--- src/rtl/action_arbiter.sv ---
// Round-robin arbiter for pet-care requests: latches rising edges, offers one
// action at a time over valid/ready, then holds off for COOLDOWN cycles.
//
// state | meaning
// IDLE  | waiting for en and a pending request
// OFFER | act_valid high, code/onehot frozen until act_ready
// HOLD  | cooldown countdown after an accepted action
module action_arbiter #(
    parameter int unsigned COOLDOWN = 50_000_000
) (
    input  logic       clk,
    input  logic       rst,
    input  logic       req_salud,
    input  logic       req_hambre,
    input  logic       req_diversion,
    input  logic       req_energia,
    input  logic       en,
    input  logic       act_ready,
    output logic       act_valid,
    output logic [1:0] act_code,
    output logic [3:0] act_onehot,
    output logic [3:0] pending,
    output logic       busy,
    output logic [7:0] drop_count
);

    typedef enum logic [1:0] {IDLE, OFFER, HOLD} state_t;

    localparam logic [25:0] CNT_LOAD = 26'(COOLDOWN - 1);

    state_t      state;
    logic [3:0]  req;
    logic [3:0]  prev;
    logic [3:0]  edge_det;
    logic [3:0]  clr;
    logic [3:0]  drops;
    logic [25:0] cnt;
    logic [1:0]  ptr;
    logic [2:0]  n_drops;
    logic [8:0]  drop_sum;
    logic [1:0]  win_code;
    logic [1:0]  idx;

    assign req      = {req_energia, req_diversion, req_hambre, req_salud};
    assign edge_det = req & ~prev;
    // act_onehot is zero outside OFFER, so it doubles as the clear mask
    assign clr      = (act_valid && act_ready) ? act_onehot : 4'b0000;
    assign drops    = edge_det & pending & ~clr;

    always_comb begin
        n_drops = 3'd0;
        for (int i = 0; i < 4; i++) begin
            n_drops = n_drops + {2'b00, drops[i]};
        end
        drop_sum = {1'b0, drop_count} + {6'b000000, n_drops};
    end

    // Search downward so the last hit is the first set bit at or above ptr
    always_comb begin
        win_code = ptr;
        idx      = ptr;
        for (int i = 3; i >= 0; i--) begin
            idx = ptr + 2'(i);
            if (pending[idx]) begin
                win_code = idx;
            end
        end
    end

    always_ff @(posedge clk or negedge rst) begin
        if (!rst) begin
            state      <= IDLE;
            prev       <= 4'b1111;
            pending    <= 4'b0000;
            drop_count <= 8'd0;
            act_valid  <= 1'b0;
            act_code   <= 2'd0;
            act_onehot <= 4'b0000;
            busy       <= 1'b0;
            cnt        <= 26'd0;
            ptr        <= 2'd0;
        end else begin
            prev       <= req;
            pending    <= (pending & ~clr) | edge_det;
            drop_count <= drop_sum[8] ? 8'hFF : drop_sum[7:0];
            case (state)
                IDLE: begin
                    if (en && (pending != 4'b0000)) begin
                        state      <= OFFER;
                        act_valid  <= 1'b1;
                        act_code   <= win_code;
                        act_onehot <= 4'b0001 << win_code;
                        busy       <= 1'b1;
                    end
                end
                OFFER: begin
                    if (act_ready) begin
                        state      <= HOLD;
                        act_valid  <= 1'b0;
                        act_onehot <= 4'b0000;
                        ptr        <= act_code + 2'd1;
                        cnt        <= CNT_LOAD;
                    end
                end
                HOLD: begin
                    if (cnt == 26'd0) begin
                        state <= IDLE;
                        busy  <= 1'b0;
                    end else begin
                        cnt <= cnt - 26'd1;
                    end
                end
                default: begin
                    state <= IDLE;
                end
            endcase
        end
    end

endmodule

--- config.mk ---
export PLATFORM = asap7
export DESIGN_NAME = action_arbiter
export DESIGN_NICKNAME = d
export VERILOG_FILES = /design/src/rtl/action_arbiter.sv
export SDC_FILE = /design/constraint.sdc
export NUM_CORES = 1
export LEC_CHECK = 0
export BUFFER_PORTS_ARGS = -buffer_cell BUFx4_ASAP7_75t_R
export CAP_MARGIN = 20
export CORE_MARGIN = 1.5
export CORE_UTILIZATION = 35
export CORNER = TC
export DETAILED_ROUTE_END_ITERATION = 16
export GPL_ROUTABILITY_DRIVEN = 0
export PLACE_DENSITY = 0.53
export REMOVE_ABC_BUFFERS = 1
export SLEW_MARGIN = 15
export SYNTH_ARGS = -nofsm -noshare
export SYNTH_HDL_FRONTEND = slang
export SYNTH_SLANG_ARGS = --single-unit
--- constraint.sdc ---
# times in ps, capacitances in fF
create_clock -name clk -period 607 [get_ports clk]
set_input_delay 60.7 -clock clk [delete_from_list [all_inputs] [get_ports clk]]
set_output_delay 60.7 -clock clk [all_outputs]
set_load 5 [all_outputs]
--- asap7_excerpts/config.mk ---
# Excerpt of asap7/config.mk
# The design's config.mk overrides what is set with ?=.
export DONT_USE_CELLS          = *x1p*_ASAP7* *xp*_ASAP7*
export DONT_USE_CELLS          += SDF* ICG*
export IO_PLACER_H             ?= M4
export IO_PLACER_V             ?= M5
export PLACE_DENSITY ?= 0.60
export MIN_ROUTING_LAYER       ?= M2
export MIN_CLK_ROUTING_LAYER   ?= M4
export MAX_ROUTING_LAYER       ?= M7
--- asap7_excerpts/tech.lef ---
# Excerpt of asap7/lef/asap7_tech_1x_201209.lef
LAYER M2
  TYPE ROUTING ;
  DIRECTION HORIZONTAL ;
  WIDTH 0.018 ;
  PITCH 0.045 0.036 ;
END M2
LAYER M3
  TYPE ROUTING ;
  DIRECTION VERTICAL ;
  PITCH 0.036 ;
  WIDTH 0.018 ;
END M3
LAYER M4
  TYPE ROUTING ;
  DIRECTION HORIZONTAL ;
  PITCH 0.048 ;
  WIDTH 0.024 ;
END M4
LAYER M5
  TYPE ROUTING ;
  DIRECTION VERTICAL ;
  PITCH 0.048 ;
  WIDTH 0.024 ;
END M5
LAYER M6
  TYPE ROUTING ;
  DIRECTION HORIZONTAL ;
  PITCH 0.064 ;
  WIDTH 0.032 ;
END M6
LAYER M7
  TYPE ROUTING ;
  DIRECTION VERTICAL ;
  PITCH 0.064 ;
  WIDTH 0.032 ;
  TYPE ROUTING ;
  DIRECTION VERTICAL ;
END M7
# Excerpt of asap7/lef/asap7sc7p5t_28_R_1x_220121a.lef
SITE asap7sc7p5t
  CLASS CORE ;
  SIZE 0.054 BY 0.270 ;
END asap7sc7p5t
--- asap7_excerpts/setRC.tcl ---
# Excerpt of asap7/setRC.tcl
# Resistance in kohm and capacitance in fF, per um of wire. Final timing uses extracted values instead.
set_layer_rc -layer M2 -resistance 4.62311E-02 -capacitance 1.84542E-01
set_layer_rc -layer M3 -resistance 3.63251E-02 -capacitance 1.53955E-01
set_layer_rc -layer M4 -resistance 2.03083E-02 -capacitance 1.89434E-01
set_layer_rc -layer M5 -resistance 1.93005E-02 -capacitance 1.71593E-01
set_layer_rc -layer M6 -resistance 1.18619E-02 -capacitance 1.76146E-01
set_layer_rc -layer M7 -resistance 1.25311E-02 -capacitance 1.47030E-01
set_wire_rc -signal -resistance 3.23151E-02 -capacitance 1.73323E-01
set_wire_rc -clock -resistance 5.13971E-02 -capacitance 1.44549E-01
--- asap7_excerpts/cells.lib ---
/* Excerpt of the cell library that the flow read, with its values unchanged. It holds, for a
   selection of cell families, the type with the most total area after synthesis of the first run.
   It also covers part of the worst setup path after synthesis of the first run. Some of that path's
   arcs have their delay table, with only the index points near the path's slews and loads. Of an
   arc's conditions, only those that set its delay on the path are kept. The other tables are
   samples, cut to their first index points. All files have the units and conditions of the first.
   Everything else is left out. */
/* asap7/lib/NLDM/asap7sc7p5t_AO_RVT_TT_nldm_211120.lib.gz */
library (asap7sc7p5t_AO_RVT_TT_nldm_211120) {
  delay_model : table_lookup;
  capacitive_load_unit (1,ff);
  leakage_power_unit : "1pW";
  time_unit : "1ps";
  voltage_unit : "1V";
  input_threshold_pct_fall : 50;
  input_threshold_pct_rise : 50;
  nom_temperature : 25;
  nom_voltage : 0.7;
  output_threshold_pct_fall : 50;
  output_threshold_pct_rise : 50;
  slew_lower_threshold_pct_fall : 10;
  slew_lower_threshold_pct_rise : 10;
  slew_upper_threshold_pct_fall : 90;
  slew_upper_threshold_pct_rise : 90;
  operating_conditions (PVT_0P7V_25C) {
    process : 1;
    temperature : 25;
    voltage : 0.7;
  }
  cell (AOI22x1_ASAP7_75t_R) {
    area : 0.1458;
    leakage_power () {
      value : 176.342;
    }
    pin (Y) {
      direction : output;
      function : "(!A1 * !B1) + (!A1 * !B2) + (!A2 * !B1) + (!A2 * !B2)";
    }
    pin (A1) {
      direction : input;
      capacitance : 1.07125;
    }
    pin (A2) {
      direction : input;
      capacitance : 1.20547;
    }
    pin (B1) {
      direction : input;
      capacitance : 0.977455;
    }
    pin (B2) {
      direction : input;
      capacitance : 1.12135;
    }
  }
}
/* asap7/lib/NLDM/asap7sc7p5t_INVBUF_RVT_TT_nldm_220122.lib.gz */
library (asap7sc7p5t_INVBUF_RVT_TT_nldm_211120) {
  lu_table_template (delay_template_7x7_x1) {
    variable_1 : input_net_transition;
    variable_2 : total_output_net_capacitance;
  }
  cell (INVx1_ASAP7_75t_R) {
    area : 0.04374;
    leakage_power () {
      value : 51.1588;
    }
    pin (Y) {
      direction : output;
      function : "!A";
      timing () {
        related_pin : "A";
        timing_sense : negative_unate;
        timing_type : combinational;
        cell_fall (delay_template_7x7_x1) {
          index_1 ("10, 20, 40, 80");
          index_2 ("1.44, 2.88, 5.76, 11.52");
          values ( \
            "10.1596, 14.8368, 24.1492, 42.761", \
            "13.3743, 18.4017, 27.697, 46.399", \
            "17.8226, 24.5832, 35.049, 53.655", \
            "23.7179, 33.1966, 47.1425, 68.0362" \
          );
        }
      }
    }
    pin (A) {
      direction : input;
      capacitance : 0.619928;
    }
  }
}
/* asap7/lib/NLDM/asap7sc7p5t_OA_RVT_TT_nldm_211120.lib.gz */
library (asap7sc7p5t_OA_RVT_TT_nldm_211120) {
  lu_table_template (delay_template_7x7_x1) {
    variable_1 : input_net_transition;
    variable_2 : total_output_net_capacitance;
  }
  cell (OA21x2_ASAP7_75t_R) {
    area : 0.10206;
    pin (Y) {
      direction : output;
      function : "(A1 * B) + (A2 * B)";
      timing () {
        related_pin : "A2";
        timing_sense : positive_unate;
        timing_type : combinational;
        cell_rise (delay_template_7x7_x1) {
          index_1 ("20, 40, 80");
          index_2 ("1.44, 2.88");
          values ( \
            "25.0815, 28.7889", \
            "30.4579, 34.2161", \
            "37.5219, 41.3087" \
          );
        }
      }
    }
    pin (A1) {
      direction : input;
      capacitance : 0.554684;
    }
    pin (A2) {
      direction : input;
      capacitance : 0.584891;
    }
    pin (B) {
      direction : input;
      capacitance : 0.572654;
    }
  }
}
/* asap7/lib/NLDM/asap7sc7p5t_SEQ_RVT_TT_nldm_220123.lib */
library (asap7sc7p5t_SEQ_RVT_TT_nldm_220123) {
  lu_table_template (delay_template_7x7) {
    variable_1 : input_net_transition;
    variable_2 : total_output_net_capacitance;
  }
  power_lut_template (passive_power_template_7x1) {
    variable_1 : input_transition_time;
  }
  cell (DFFASRHQNx1_ASAP7_75t_R) {
    area : 0.37908;
    leakage_power () {
      value : 288.555;
    }
    pin (QN) {
      direction : output;
      function : "IQN";
      timing () {
        related_pin : "CLK";
        timing_sense : non_unate;
        timing_type : rising_edge;
        cell_rise (delay_template_7x7) {
          index_1 ("5, 10");
          index_2 ("1.44, 2.88");
          values ( \
            "56.4726, 65.0016", \
            "58.1956, 66.7304" \
          );
        }
      }
    }
    pin (CLK) {
      direction : input;
      capacitance : 0.462899;
      internal_power () {
        when : "(!D * !RESETN * !SETN * !QN)";
        rise_power (passive_power_template_7x1) {
          index_1 ("5, 10, 20");
          values ( \
            "0.267014, 0.264108, 0.259228" \
          );
        }
      }
    }
    pin (D) {
      direction : input;
      capacitance : 0.561679;
    }
    pin (RESETN) {
      direction : input;
      capacitance : 0.73979;
    }
    pin (SETN) {
      direction : input;
      capacitance : 1.07945;
    }
    ff (IQN,IQNN) {
      clear : "!SETN";
      clocked_on : "CLK";
      next_state : "!D";
      preset : "!RESETN";
    }
  }
}
/* asap7/lib/NLDM/asap7sc7p5t_SIMPLE_RVT_TT_nldm_211120.lib.gz */
library (asap7sc7p5t_SIMPLE_RVT_TT_nldm_211120) {
  lu_table_template (delay_template_7x7_x1) {
    variable_1 : input_net_transition;
    variable_2 : total_output_net_capacitance;
  }
  cell (AND3x1_ASAP7_75t_R) {
    area : 0.08748;
    leakage_power () {
      value : 100.76;
    }
    pin (Y) {
      direction : output;
      function : "(A * B * C)";
      timing () {
        related_pin : "C";
        timing_sense : positive_unate;
        timing_type : combinational;
        cell_rise (delay_template_7x7_x1) {
          index_1 ("10, 20");
          index_2 ("0.72, 1.44, 2.88");
          values ( \
            "24.2844, 28.0267, 34.4878", \
            "26.0358, 29.7683, 36.2138" \
          );
        }
      }
    }
    pin (A) {
      direction : input;
      capacitance : 0.589755;
    }
    pin (B) {
      direction : input;
      capacitance : 0.553015;
    }
    pin (C) {
      direction : input;
      capacitance : 0.55229;
    }
  }
  cell (FAx1_ASAP7_75t_R) {
    area : 0.20412;
    pin (CON) {
      direction : output;
      function : "(!A * !B) + (!A * !CI) + (!B * !CI)";
      timing () {
        related_pin : "CI";
        timing_sense : negative_unate;
        timing_type : combinational;
        when : "(!A * B)";
        cell_rise (delay_template_7x7_x1) {
          index_1 ("20, 40");
          index_2 ("1.44, 2.88, 5.76");
          values ( \
            "28.9828, 40.3977, 63.193", \
            "35.5839, 47.0042, 69.6555" \
          );
        }
      }
    }
    pin (SN) {
      direction : output;
      function : "(A * B * !CI) + (A * !B * CI) + (!A * B * CI) + (!A * !B * !CI)";
    }
    pin (A) {
      direction : input;
      capacitance : 1.82696;
    }
    pin (B) {
      direction : input;
      capacitance : 1.99671;
    }
    pin (CI) {
      direction : input;
      capacitance : 1.49446;
    }
  }
  cell (NAND2x1_ASAP7_75t_R) {
    area : 0.08748;
    pin (Y) {
      direction : output;
      function : "(!A) + (!B)";
      timing () {
        related_pin : "A";
        timing_sense : negative_unate;
        timing_type : combinational;
        cell_rise (delay_template_7x7_x1) {
          index_1 ("20, 40, 80, 160");
          index_2 ("1.44, 2.88");
          values ( \
            "18.7545, 24.5881", \
            "25.3203, 32.1452", \
            "34.8475, 43.9521", \
            "48.1528, 60.5689" \
          );
        }
      }
    }
    pin (A) {
      direction : input;
      capacitance : 0.990183;
    }
    pin (B) {
      direction : input;
      capacitance : 0.990331;
    }
  }
  cell (OR2x2_ASAP7_75t_R) {
    area : 0.08748;
    pin (Y) {
      direction : output;
      function : "(A) + (B)";
      timing () {
        related_pin : "A";
        timing_sense : positive_unate;
        timing_type : combinational;
        cell_rise (delay_template_7x7_x1) {
          index_1 ("20, 40, 80");
          index_2 ("1.44, 2.88");
          values ( \
            "23.8738, 27.2537", \
            "29.8404, 33.2585", \
            "38.0545, 41.5903" \
          );
        }
      }
    }
    pin (A) {
      direction : input;
      capacitance : 0.506717;
    }
    pin (B) {
      direction : input;
      capacitance : 0.520764;
    }
  }
  cell (XNOR2x2_ASAP7_75t_R) {
    area : 0.16038;
    leakage_power () {
      value : 236.537;
    }
    pin (Y) {
      direction : output;
      function : "(A * B) + (!A * !B)";
    }
    pin (A) {
      direction : input;
      capacitance : 0.972655;
    }
    pin (B) {
      direction : input;
      capacitance : 0.940348;
    }
  }
}
After elaboration in Yosys (flattened, before gate mapping)

Cells that the tools add are included.

Bitwise gates (word level): 7
Equal/unequal tests: 6
Shift operators: 1
Div/mod/pow operators: 0
$mul: 0
Magnitude comparators: 4
Add/sub/neg operators: 9
Reductions and logical operators: 14
Muxes and demuxes: 29

Operators by type and width:

| kind                  | count |
|---|---|
| $mux 26               | 2 |
| $pmux 26 s2           | 1 |
| $logic_not 26->1      | 1 |
| $sub 26x1->26 const B | 1 |
| $and 4x4->4           | 4 |
| $mux 2                | 7 |
| $lt 2x3->1 const B    | 4 |
| $mux 4                | 3 |
| $reduce_and 3->1      | 4 |
| $add 8x3->9           | 1 |
| $bmux 1 s2            | 4 |
| $mux 8                | 1 |
| $ne 2x2->1 const B    | 4 |
| $not 4->4             | 2 |
| $pmux 4 s2            | 1 |
| $mux 1                | 7 |
| $pmux 2 s3            | 1 |
| $reduce_bool 2->1     | 3 |
| $add 2x1->2 const B   | 2 |
| $add 2x2->2 const B   | 2 |
| $or 4x4->4            | 1 |
| $pmux 1 s2            | 2 |
| $reduce_and 2->1      | 2 |
| $reduce_bool 4->1     | 1 |
| 8 further kinds       | 9 |

Input port bits: 8
Register bits: 54
Memory bits (read-only): 0
Memories kept: 0
Word-level logic and storage cells: 80
Bits in writable memories: 0
Bits in latches: 0

Logic depth before layout (Yosys ltp)

Gate-level depths: netlist of the first run.

Depth after elaboration: 10
Depth in mapped cells: 13

Worst setup path after synthesis of the first run

Ideal clock, no wire load.

Kind: reg2reg
From: reg act_valid
To: reg drop_count[3]
Clock period less this slack: 419.6 ps
Path slack: 187.4 ps
Arrival: 400.8 ps
Cell stages (with the launch flop): 13
Cell sequence: DFFASRHQNx1 > INVx1 > NAND2x1 > OA21x2 > AND3x1 > INVx1 > FAx1 > INVx1 > FAx1 > INVx1 > FAx1 > AND4x1 > OR2x2

Word-level cells in the longest chain between the ends: 9

Ends and longest elaborated chain:

| item                     | RTL line | text |
|---|---|---|
| start: declaration       | 19       | `output logic act_valid,` |
| start signal: assignment | 76       | `act_valid <= 1'b0;` |
| start signal: assignment | 90       | `act_valid <= 1'b1;` |
| start signal: assignment | 99       | `act_valid <= 1'b0;` |
| $logic_and 1x1->1 (*)    | 47       | `assign clr = (act_valid && act_ready) ? act_onehot : 4'b0000;` |
| $mux 4 (*)               | 47       |  |
| $not 4->4 (*)            | 48       | `assign drops = edge_det & pending & ~clr;` |
| $and 4x4->4 (*)          | 48       |  |
| $add 1x1->2              | 53       | `n_drops = n_drops + {2'b00, drops[i]};` |
| $add 2x1->3              | 53       |  |
| $add 3x1->3 (*)          | 53       |  |
| $add 8x3->9 (*)          | 55       | `drop_sum = {1'b0, drop_count} + {6'b000000, n_drops};` |
| $mux 8 (*)               | 85       | `drop_count <= drop_sum[8] ? 8'hFF : drop_sum[7:0];` |
| end signal: assignment   | 85       |  |
| end: declaration         | 24       | `output logic [7:0] drop_count` |

Mark *: on every way between the ends. The rest lies on a longest branch, timed or not.
A chain may end at the register's enable or synchronous reset.

Worst setup path in the final report of the first run

Ends and elaborated chain as after synthesis.

The excerpt's cells in the synthesized netlist of the first run

Instances and area:

| cell             | count | area (sq um) |
|---|---|---|
| DFFASRHQNx1      | 54    | 20.470 |
| AND3x1           | 24    | 2.100 |
| INVx1            | 41    | 1.793 |
| XNOR2x2          | 11    | 1.764 |
| AOI22x1          | 12    | 1.750 |
| NAND2x1          | 18    | 1.575 |
| OA21x2           | 11    | 1.123 |
| FAx1             | 3     | 0.612 |
| OR2x2            | 7     | 0.612 |
| other types (26) | 100   | 11.154 |
| all cells        | 281   | 42.953 |

Worst setup path after synthesis of the first run, arc by arc

Ideal clock, no wire load.

Kind: reg2reg
Launch clock arrival: 0.0 ps

Arcs:

| cell        | pins      | edges        | input transition (ps) | fanout | load (fF) | cell delay (ps) | output arrival (ps) |
|---|---|---|---|---|---|---|---|
| DFFASRHQNx1 | CLK to QN | rise to rise | 0.0                   | 2      | 1.73      | 56.5            | 56.5 |
| INVx1       | A to Y    | rise to fall | 29.0                  | 3      | 6.54      | 33.5            | 90.0 |
| NAND2x1     | A to Y    | fall to rise | 47.6                  | 3      | 1.75      | 28.7            | 118.7 |
| OA21x2      | A2 to Y   | rise to rise | 30.7                  | 2      | 1.12      | 27.1            | 145.8 |
| AND3x1      | C to Y    | rise to rise | 12.2                  | 1      | 0.62      | 24.1            | 170.0 |
| INVx1       | A to Y    | rise to fall | 12.1                  | 1      | 1.49      | 11.0            | 181.0 |
| FAx1        | CI to SN  | fall to rise | 13.0                  | 1      | 0.62      | 34.9            | 216.0 |
| INVx1       | A to Y    | rise to fall | 36.5                  | 1      | 2.00      | 19.6            | 235.5 |
| FAx1        | B to CON  | fall to rise | 21.8                  | 2      | 1.74      | 34.0            | 269.5 |
| INVx1       | A to Y    | rise to fall | 50.5                  | 1      | 1.49      | 19.7            | 289.2 |
| FAx1        | CI to CON | fall to rise | 21.7                  | 3      | 2.06      | 34.5            | 323.7 |
| AND4x1      | B to Y    | rise to rise | 57.4                  | 6      | 3.09      | 50.6            | 374.3 |
| OR2x2       | A to Y    | rise to rise | 36.0                  | 1      | 0.56      | 26.6            | 400.8 |

Arrival: 400.8 ps
Required time: 588.3 ps
Path slack: 187.4 ps

==> metrics.txt, run 1 <==
min-delay worst type in -> async; Net Sw Power 205.0 uW; Leak 0.03498 uW; ANT cells 0; crit path buf inv count 4; Comb pwr share 52.1%; Rows 40; CP Cell Sequence INVx1 > NAND2x1 > OA21x2 > AND3x1 > INVx1 > FAx1 > INVx1 > FAx1 > INVx1 > FAx1 > AND4x1 > OR2x2; Crit Path Class reg -> reg; hpwl dp 549.6 um; starting density of the core 36.10%; commonest cells in the netlist 54 x DFFASRHQNx1, 41 x INVx1, 24 x AND3x1; f_max 2.377 GHz; DRT antenna net count 0; total wire length 761 um; Vias per Instance 6.250; Area growth syn-to-layout 18.70%; clock root buffer master BUFx4; drt first pass iters 2; htree depth 2; CP max FO 6; setup_tns 0 ps; Total Routing Usage GR 4.829%; count of final hold-check violations 0; Yosys top cell area share 47.66%; core area 119.0 um2; most used cell, CP INVx1; Reg clk slew, reported paths 33 ps; first-pass GRT wire length 1.253 mm; clock power share 12.6%; TritonCTS sink count 54; max_cap viols 0; Avg Cell Area, Syn 0.1529 um2; Worst Path Required 653 ps; ys async rst share 100.0%; CP arrival 467 ps; post_cts resized 0; sw frac 44.55%; Flop pwr share 35.3%; die height 14.08 um; Period minus WS final 420.7 ps; Synth Warn # 1; sequential fraction of the synthesis area 47.66%; DR iter-0 viols 80; CTS buffer count 5; IO Count 28; Seq cells post-synth 54; Synth Instances 281; CTS tree built; DRC 0; vias in the first global route 2504; outcome complete, no violations; Final period util 69.30%; Worst-Skew Late Latency 62 ps; grt ovf 0; cell area after synthesis 42.95 um2; P per Cell Area 9024 nW/um2; CP Launch Type register; Die X 14.08 um; Rel. slew slack 51.80%; Least-Margin Pin Slew 154.2 ps; # setup viols final 0; maximum VDD drop 3.409 mV; Most used DFF post-synth DFFASRHQNx1; top cell family by delay on the critical path simple AND/OR/NAND/NOR gates; internal cell power 255.1 uW; wire per inst 1.714 um; input/output buffers 27; vias 2775; largest net degree at the start of global routing 55; die area 198.2 um2; area leader, netlist DFFASRHQNx1; RSZ-0062 raised after global routing no; share of post-route cells with drive strength above 1 23.90%; post-route clock skew 5.018 ps; worst hold slack 11.50 ps; CP endpoint kind register; Clock Path Buffers 2; most common cell in the synthesized netlist DFFASRHQNx1; Worst path slowest cell DFFASRHQNx1; Final Max Tran Viols 0; Max stage delay on crit path 68 ps; nets@finish 374; synth top area cells DFFASRHQNx1 48%, AND3x1 4.9%, INVx1 4.2%; number of fillers in the final layout 617; library cells used by synthesis 35
[routing by layer]
metal,vias to the layer above,wire (um),GRT usage [%]
M1,1072,-,-
M2,1592,338,11.77
M3,93,371,9.313
M4,18,35,1.303
M5,0,15,1.235
M6,0,0,0
M7,-,0,0
[what timing repair did]
action	CTS	global route
hold buffers	0	4
hold endpoints to repair	0	4
setup buffers	0	0
[power by group through the flow]
stage          registers, uW  logic [uW]  clock network, uW
6_report                 163         240               57.9
5_1_grt                  165         252               63.2
4_1_cts                  163         242               59.9
3_5_place_dp             166         241                  0
3_3_place_gp             166         241                  0
2_1_floorplan            162         191                  0
[sequential cells by signal (all words and copies together), names as in the netlist]
name	count
cnt	26
drop_count	8
act_onehot	4
pending	4
prev	4
act_code	2
ptr	2
state	2
act_valid	1
busy	1
[cell usage in the layout (no fill, tap or decap), types with 8 or more instances in the layout]
master       Yosys  final
NAND2x1         18     18
OA21x2          11     11
AND4x1          12     12
INVx1           41     41
AND3x1          24     24
DFFASRHQNx1     54     54
AO21x1          17     17
AOI22x1         12     12
TIEHIx1          1     54
XNOR2x2         11     11
BUFx4            0     32
OAI22x1          8      8
[cell type report]
cell class	instances	area, um2	share of cell area (%)
Tap cell	80	2.333	4.575
Multi-Input combinational cell	175	19.81	38.86
Timing Repair Buffer	31	3.047	5.977
Inverter	42	1.881	3.689
Tie cell	54	2.362	4.633
Clock buffer	5	0.5103	1.001
Sequential cell	54	20.47	40.15
Clock inverter	3	0.5686	1.115
[stage by stage]
| stage | total power [uW] | util (%) | std cells | setup slack (ps) | area (um2) |
|---|---|---|---|---|---|
| after floorplan | 353.0 | - | 325 | 187.4 | 44.53 |
| after CTS | 464.5 | 42.61 | 440 | 184.6 | 50.69 |
| after global placement | 407.0 | 41.70 | 432 | 189.3 | 49.62 |
| final | 460.1 | 42.86 | 444 | 186.3 | 50.99 |
| after global routing | 480.3 | 42.86 | 444 | 160.1 | 50.99 |
| after detailed placement | 407.5 | 41.70 | 432 | 187.8 | 49.62 |
[final timing paths]
kind	from	to	slack, ps	cells past startpoint
setup / recovery	act_valid	drop_count[3]	186	12
hold / removal	rst	drop_count[6]	11	1
min in group clk	req_salud	prev[0]	19	2
hold reg to reg	act_valid	act_valid	56	1
setup reg to reg	act_valid	drop_count[3]	186	12
max in group asynchronous	rst	prev[3]	520	1
[kinds of logic (layout without fill, tap and decap cells)]
family | count (synthesis) | count (layout) | synth area share (%)
simple gates | 85 | 85 | 19.01
buf+inv | 51 | 81 | 6.110
compound gates | 69 | 69 | 19.04
flops | 54 | 54 | 47.66
other cells | 1 | 54 | 0.1018
xor+xnor | 17 | 17 | 6.348
fa+ha+maj | 4 | 4 | 1.731
(Power assumes the default switching activity.)
==> inputs of run 2 (changes only) <==
--- a/config.mk
+++ b/config.mk
@@ -12,7 +12,7 @@
 export CORNER = TC
 export DETAILED_ROUTE_END_ITERATION = 16
 export GPL_ROUTABILITY_DRIVEN = 0
-export PLACE_DENSITY = 0.53
+export PLACE_DENSITY = 0.54
 export REMOVE_ABC_BUFFERS = 1
 export SLEW_MARGIN = 15
 export SYNTH_ARGS = -nofsm -noshare
==> constraint.sdc (replaced) <==
# times in ps, capacitances in fF
create_clock -name clk -period 370 [get_ports clk]
set_input_delay 37 -clock clk [delete_from_list [all_inputs] [get_ports clk]]
set_output_delay 37 -clock clk [all_outputs]
set_load 5 [all_outputs]
==> run 2 against run 1 <==
The flow now finishes with violations (negative setup slack); register-to-register slack got worse by 220 ps; final cell count rose by 5.4%; die area did not move; clock skew fell by 0.23 ps; via count rose by 7.5%; setup slack got worse by 220 ps; first-iteration DRC count rose by 11%; combinational power rose by 80%; non-clock buffer count rose by 24; clock-buffer cell count did not move; routed wire length rose by 6.4%; critical endpoint is now drop_count[1]; largest cell class unchanged; largest power group unchanged.
==> metrics.txt, run 2 (synthesis results as in run 1) <==
Crit Path Class reg -> reg; fin cells 468 (+5.4%); nets@finish 398 (+6.4%); starting density of the core 36.10% (unchanged); Die X 14.08 um (unchanged); number of fillers in the final layout 612 (-0.81%); Largest register FFs 26 (unchanged); vias 2984 (+7.5%); clock root buffer master BUFx4; post-route clock skew 4.784 ps (-0.2339 ps); Largest regs cnt (26), drop_count (8); Final Max Tran Viols 0 (unchanged); Worst-Skew Late Latency 63 ps (about the same); Largest Register cnt; placed cell count 447 (+3.5%); sw frac 43.68% (-0.87 points); worst reg2reg startpoint act_valid; first-pass GRT wire length 1.356 mm (+8.2%); DRC 0 (unchanged); Reg clk slew, reported paths 32 ps (about the same); Final period util 108.2% (+39 points); IO Count 28 (unchanged); Comb pwr share 54.6% (+2.5 points); ANT cells 0 (unchanged); hpwl dp 568.6 um (+3.5%); largest net degree at the start of global routing 55 (unchanged); DRT antenna net count 0 (unchanged); failing checks negative setup slack; Least-Margin Pin Slew 147.2 ps (-7.053 ps); Flop pwr share 33.4% (-1.9 points); M3 track demand over resource 10.37% (+1.1 points); Total Routing Usage GR 5.232% (+0.40 points); Area growth syn-to-layout 24.07%; outcome finished, violations left; # setup viols final 7 (+7); Rel. slew slack 54.01% (+2.2 points); internal cell power 444.2 uW (+74%); core area 119.0 um2 (unchanged); vias in the first global route 2841 (+13%); CP arrival 447 ps (-20 ps); min-delay worst type in -> async; clock power share 12.0% (-0.6 points); die height 14.08 um (unchanged); routing usage on M4 1.563% (+0.26 points); share of post-route cells with drive strength above 1 29.64% (+5.7 points); CP Launch Type register; count of final hold-check violations 0 (unchanged); die area 198.2 um2 (unchanged); Worst Path Required 417 ps (-236 ps); Net Sw Power 344.5 uW (+68%); max_cap viols 0 (unchanged); CTS tree built; CP max FO 6 (unchanged); CP endpoint kind register; total wire length 810 um (+6.4%); grt peak-use layer M2; TritonCTS sink count 54 (unchanged); setup slack, reg-to-reg -30 ps (-217 ps); Final Worst Setup Slack -30.38 ps (-216.7 ps); RSZ-0062 raised after global routing yes; drt first pass iters 4 (+2); Period minus WS final 400.4 ps (-20.29 ps); wire per inst 1.731 um (+0.98%); DR iter-0 viols 89 (+11%); P per Cell Area 14800 nW/um2 (+64%); f_max 2.498 GHz (+5.1%); grt ovf 0 (unchanged); input/output buffers 27 (unchanged); M2 Use GR 12.14% (+0.37 points); Vias per Instance 6.376 (+2.0%); most frequent cells in the layout 54 x DFFASRHQNx1, 54 x TIEHIx1, 39 x INVx1; CTS buffer count 5 (unchanged); Crit. Startpoint act_valid; setup_tns -203.1 ps (-203.1 ps); Leak 0.03813 uW (+9.0%); maximum VDD drop 7.426 mV (+120%); htree depth 2 (unchanged); Rows 40 (unchanged); Clock Path Buffers 2 (unchanged)
==> run 2: cell count changes in the layout (fill, tap and decap cells not counted), sizes merged <==
| cell | change |
|---|---|
| INV | -1 |
| CKINVDC | +1 |
| BUF | +24 |
==> run 2: worst paths after layout <==
check                           endpoint  cells after the start
min reg2reg                         busy                      1
max                        drop_count[1]                     11
min                        drop_count[2]                      2
min in group clk                 prev[0]                      3
max in group asynchronous        prev[3]                      2
max reg2reg                drop_count[1]                     11
==> run 2: through the flow <==
step | cell area [um2] | hold slack (ps) | setup slack, ps | total power [uW] | utilization (%)
floorplan | 44.53 | 10.33 | -49.56 | 579.2 | -
global placement | 50.93 | 50.60 | -28.15 | 691.7 | 42.81
detailed placement | 50.93 | 50.62 | -39.53 | 694.4 | 42.81
CTS | 53.20 | 11.42 | -29.33 | 795.6 | 44.72
global route | 53.29 | 7.660 | -43.24 | 823.3 | 44.79
finish | 53.29 | 4.079 | -30.38 | 788.7 | 44.79
==> run 2: metal layers <==
layer  up-vias  share of wire, %  routed length (um)
M1        1120                 -                   -
M2        1700                41                 335
M3         148                49                 398
M4          16               7.2                  58
M5           0               2.1                  17
M6           0                 0                   0
M7           -                 0                   0
==> run 2: worst max-delay path, stage by stage (launching register included) <==
cell	delay (ps)
DFFASRHQNx1	70
INVx2	18
BUFx3	21
AND3x1	28
OR3x1	22
FAx1	42
INVx1	20
FAx1	31
INVx1	21
FAx1	37
AND4x2	51
OR2x2	24
==> run 2: power by group through the flow <==
stage | clock network (uW) | logic [uW] | registers [uW]
after floorplan | 0 | 314 | 265
after global placement | 0 | 422 | 270
after detailed placement | 0 | 424 | 270
after CTS | 97.6 | 434 | 264
after global routing | 103 | 453 | 268
final | 94.5 | 431 | 264
==> run 2: layout make-up <==
type | instances | area, um2 | area share (%)
Multi-Input combinational cell | 175 | 19.89 | 37.32
Inverter | 42 | 1.910 | 3.584
Clock buffer | 5 | 0.5103 | 0.9576
Tap cell | 80 | 2.333 | 4.378
Clock inverter | 3 | 0.7436 | 1.395
Tie cell | 54 | 2.362 | 4.432
Timing Repair Buffer | 55 | 5.074 | 9.521
Sequential cell | 54 | 20.47 | 38.41
==> run 2: what timing repair did <==
item / 4_1_cts / 5_1_grt
endpoints found under the hold margin: 30 / 0
setup endpoints to repair: 8 / 8
pin swaps: 8 / 3
gates resized for setup: 4 / 0
hold buffers: 9 / 0
setup buffers: 3 / 1
==> inputs of run 3 (changes only) <==
--- a/config.mk
+++ b/config.mk
@@ -5,13 +5,14 @@
 export SDC_FILE = /design/constraint.sdc
 export NUM_CORES = 1
 export LEC_CHECK = 0
+export ABC_AREA = 1
 export BUFFER_PORTS_ARGS = -buffer_cell BUFx4_ASAP7_75t_R
 export CAP_MARGIN = 20
 export CORE_MARGIN = 1.5
 export CORE_UTILIZATION = 35
 export CORNER = TC
 export DETAILED_ROUTE_END_ITERATION = 16
-export GPL_ROUTABILITY_DRIVEN = 0
+export GPL_ROUTABILITY_DRIVEN = 1
 export PLACE_DENSITY = 0.54
 export REMOVE_ABC_BUFFERS = 1
 export SLEW_MARGIN = 15
==> run 3 against run 2 <==
The run still ends with negative setup slack unresolved; utilization grew 0.85 points; first-iteration DRC count shrank 53%; largest cell class is now multi-input gates; clock skew grew 0.13 ps; non-clock buffer count grew 27; maximum frequency shrank 4.5%.
==> metrics.txt, run 3 <==
TritonCTS sink count 54 (unchanged); Leak 0.04848 uW (+27%); sw frac 46.34% (+2.7 points); Comb pwr share 63.6% (+9.0 points); Critical R2R Capture drop_count[5]; # setup viols final 8 (+1); drt first pass iters 3 (-1); area leader, netlist DFFASRHQNx1; commonest cells in the netlist 69 x INVx1, 54 x DFFASRHQNx1, 36 x NAND2x1; CTS tree built; Avg Cell Area, Syn 0.1354 um2 (-11%); worst reg2reg startpoint act_valid; CP arrival 462 ps (+15 ps); Clock Path Buffers 2 (unchanged); htree depth 2 (unchanged); vias 3448 (+16%); most common cell in the synthesized netlist INVx1; Rel. slew slack 53.27% (-0.74 points); nets@finish 515 (+29%); Largest Register cnt; grt ovf 0 (unchanged); worst hold slack 8.305 ps (+4.226 ps); DR iter-0 viols 42 (-53%); Worst-Skew Late Latency 62 ps (about the same); placed cell count 561 (+26%); failing checks negative setup slack; M3 wire len 467 um (+17%); cell area after synthesis 50.36 um2 (+17%); M4 WL 45 um (-22%); max_cap viols 0 (unchanged); hpwl dp 667.9 um (+17%); sequential fraction of the synthesis area 40.65% (-7.0 points); ANT cells 0 (unchanged); Synth Warn # 1 (unchanged); die height 15.00 um (+6.5%); Place WS -81.62 ps (-42.08 ps); most common cell after layout, fill and taps aside INVx1; Reg clk slew, reported paths 32 ps (about the same); clock power share 9.9% (-2.1 points); Worst Setup EP drop_count[5]; Final period util 113.4% (+5.2 points); Largest regs cnt (26), drop_count (8); setup slack, reg-to-reg -49 ps (-19 ps); P per Cell Area 15520 nW/um2 (+4.9%); IO Count 28 (unchanged); Final Max Tran Viols 0 (unchanged); Largest register FFs 26 (unchanged); Net Sw Power 454.8 uW (+32%); ys async rst share 100.0% (unchanged); Flop pwr share 26.5% (-6.9 points); Crit Path Class reg -> reg; RSZ-0062 raised after global routing yes; maximum VDD drop 5.950 mV (-20%); Crit. Startpoint act_valid; CP Launch Type register; Area growth syn-to-layout 25.57%; Rows 43 (+7.5%); clock root buffer master BUFx4; Most used DFF post-synth DFFASRHQNx1; Least-Margin Pin Slew 149.5 ps (+2.364 ps); synth top area cells DFFASRHQNx1 41%, NAND3x1 6.4%, NAND2x1 6.3%; internal cell power 526.6 uW (+19%); outcome finished, violations left; worst r2r path cells 13 (+2); Final Worst Setup Slack -49.43 ps (-19.06 ps); Yosys top cell area share 40.65% (-7.0 points); DRT M2 WL 378 um (+13%); total wire length 918 um (+13%); share of post-route cells with drive strength above 1 27.92% (-1.7 points); Period minus WS final 419.4 ps (+19.06 ps); highest metal used M5; Vias per Instance 5.834 (-8.5%); Final Total Pwr 981.5 uW (+24%); number of fillers in the final layout 756 (+24%); CP max FO 6 (unchanged); gp weighted congestion 0.4940; setup_tns -286.8 ps (-83.69 ps); vias in the first global route 3277 (+15%); CTS buffer count 5 (unchanged); wire per inst 1.553 um (-10%); f_max 2.384 GHz (-4.5%); Die X 15.00 um (+6.5%); CP endpoint kind register; Seq cells post-synth 54 (unchanged); count of final hold-check violations 0 (unchanged); fin cells 591 (+26%); first-pass GRT wire length 1.513 mm (+12%); starting density of the core 36.35% (+0.24 points); largest net degree at the start of global routing 55 (unchanged); min-delay worst type in -> async; die area 224.9 um2 (+13%); core area 138.6 um2 (+16%); input/output buffers 27 (unchanged); Worst Path Required 413 ps (-4 ps); library cells used by synthesis 30 (-14%); DRT antenna net count 0 (unchanged); most frequent cells in the layout 67 x INVx1, 54 x DFFASRHQNx1, 54 x TIEHIx1; DRC 0 (unchanged); Synth Instances 372 (+32%); Total Routing Usage GR 5.037% (-0.19 points); post-route clock skew 4.913 ps (+0.1286 ps)
## run 3: power groups by stage
stage          Clock, uW  Combinational, uW  Sequential [uW]
2_1_floorplan          0                455              267
3_3_place_gp           0                596              265
5_1_grt              105                659              264
4_1_cts              101                605              261
6_report            97.1                625              260
3_5_place_dp           0                598              266
## run 3: kinds of logic after synthesis
logic type      after synthesis  synth area share, %
other cells                   1              0.08686
xor+xnor                      5                1.592
buf+inv                      80                7.875
compound gates               88                18.36
flops                        54                40.65
fa+ha+maj                     3                1.216
simple gates                141                30.23
## run 3: area by class of cell
type / count / area [um2] / area share [%]
repair buffers: 82 / 7.815 / 12.36
flip-flops and latches: 54 / 20.47 / 32.37
clock inverters: 2 / 0.3937 / 0.6225
well taps: 86 / 2.508 / 3.966
clock buffers: 6 / 0.6853 / 1.084
multi-input cells: 237 / 25.89 / 40.95
inverters: 70 / 3.106 / 4.911
tie cells: 54 / 2.362 / 3.735
## run 3: metal layers
| layer | vias to the layer above | GRT usage, % |
|---|---|---|
| M1 | 1376 | - |
| M6 | 0 | 0 |
| M7 | - | 0 |
| M2 | 1951 | 11.12 |
| M5 | 0 | 1.623 |
| M4 | 24 | 1.462 |
| M3 | 97 | 10.27 |
## run 3: worst min-delay path by stage
stage                from       end  slack (ps)  depth (start not counted)
4_1_cts         act_ready  state[0]           8                          3
5_1_grt         act_ready  state[0]           7                          3
3_3_place_gp   req_hambre   prev[1]          52                          1
3_5_place_dp   req_hambre   prev[1]          52                          1
6_report              rst    cnt[5]           8                          2
2_1_floorplan         rst   prev[0]          10                          0
## run 3: repair_timing
action / CTS / global route
cloned: 0 / 2
hold buffers: 7 / 0
endpoints found under the setup margin: 13 / 33
endpoints found under the hold margin: 12 / 0
pin swaps: 7 / 32
resized for setup: 3 / 9
setup buffers: 2 / 11
## run 3: critical path, cell delays in order, from the launching register on
cell,delay [ps]
DFFASRHQNx1,69
NOR2x1,23
AO21x1,24
INVx2,10
NAND3x1,18
FAx1,48
INVx1,19
FAx1,29
INVx1,19
FAx1,28
AND3x1,33
INVx1,13
OR3x2,48
NAND2x1,20
## run 3: per-stage QoR
step,util (%),instance area (um2)
4_1_cts,44.61,61.80
3_3_place_gp,43.26,59.94
3_5_place_dp,43.26,59.94
6_report,45.64,63.23
2_1_floorplan,-,51.79
5_1_grt,45.64,63.23
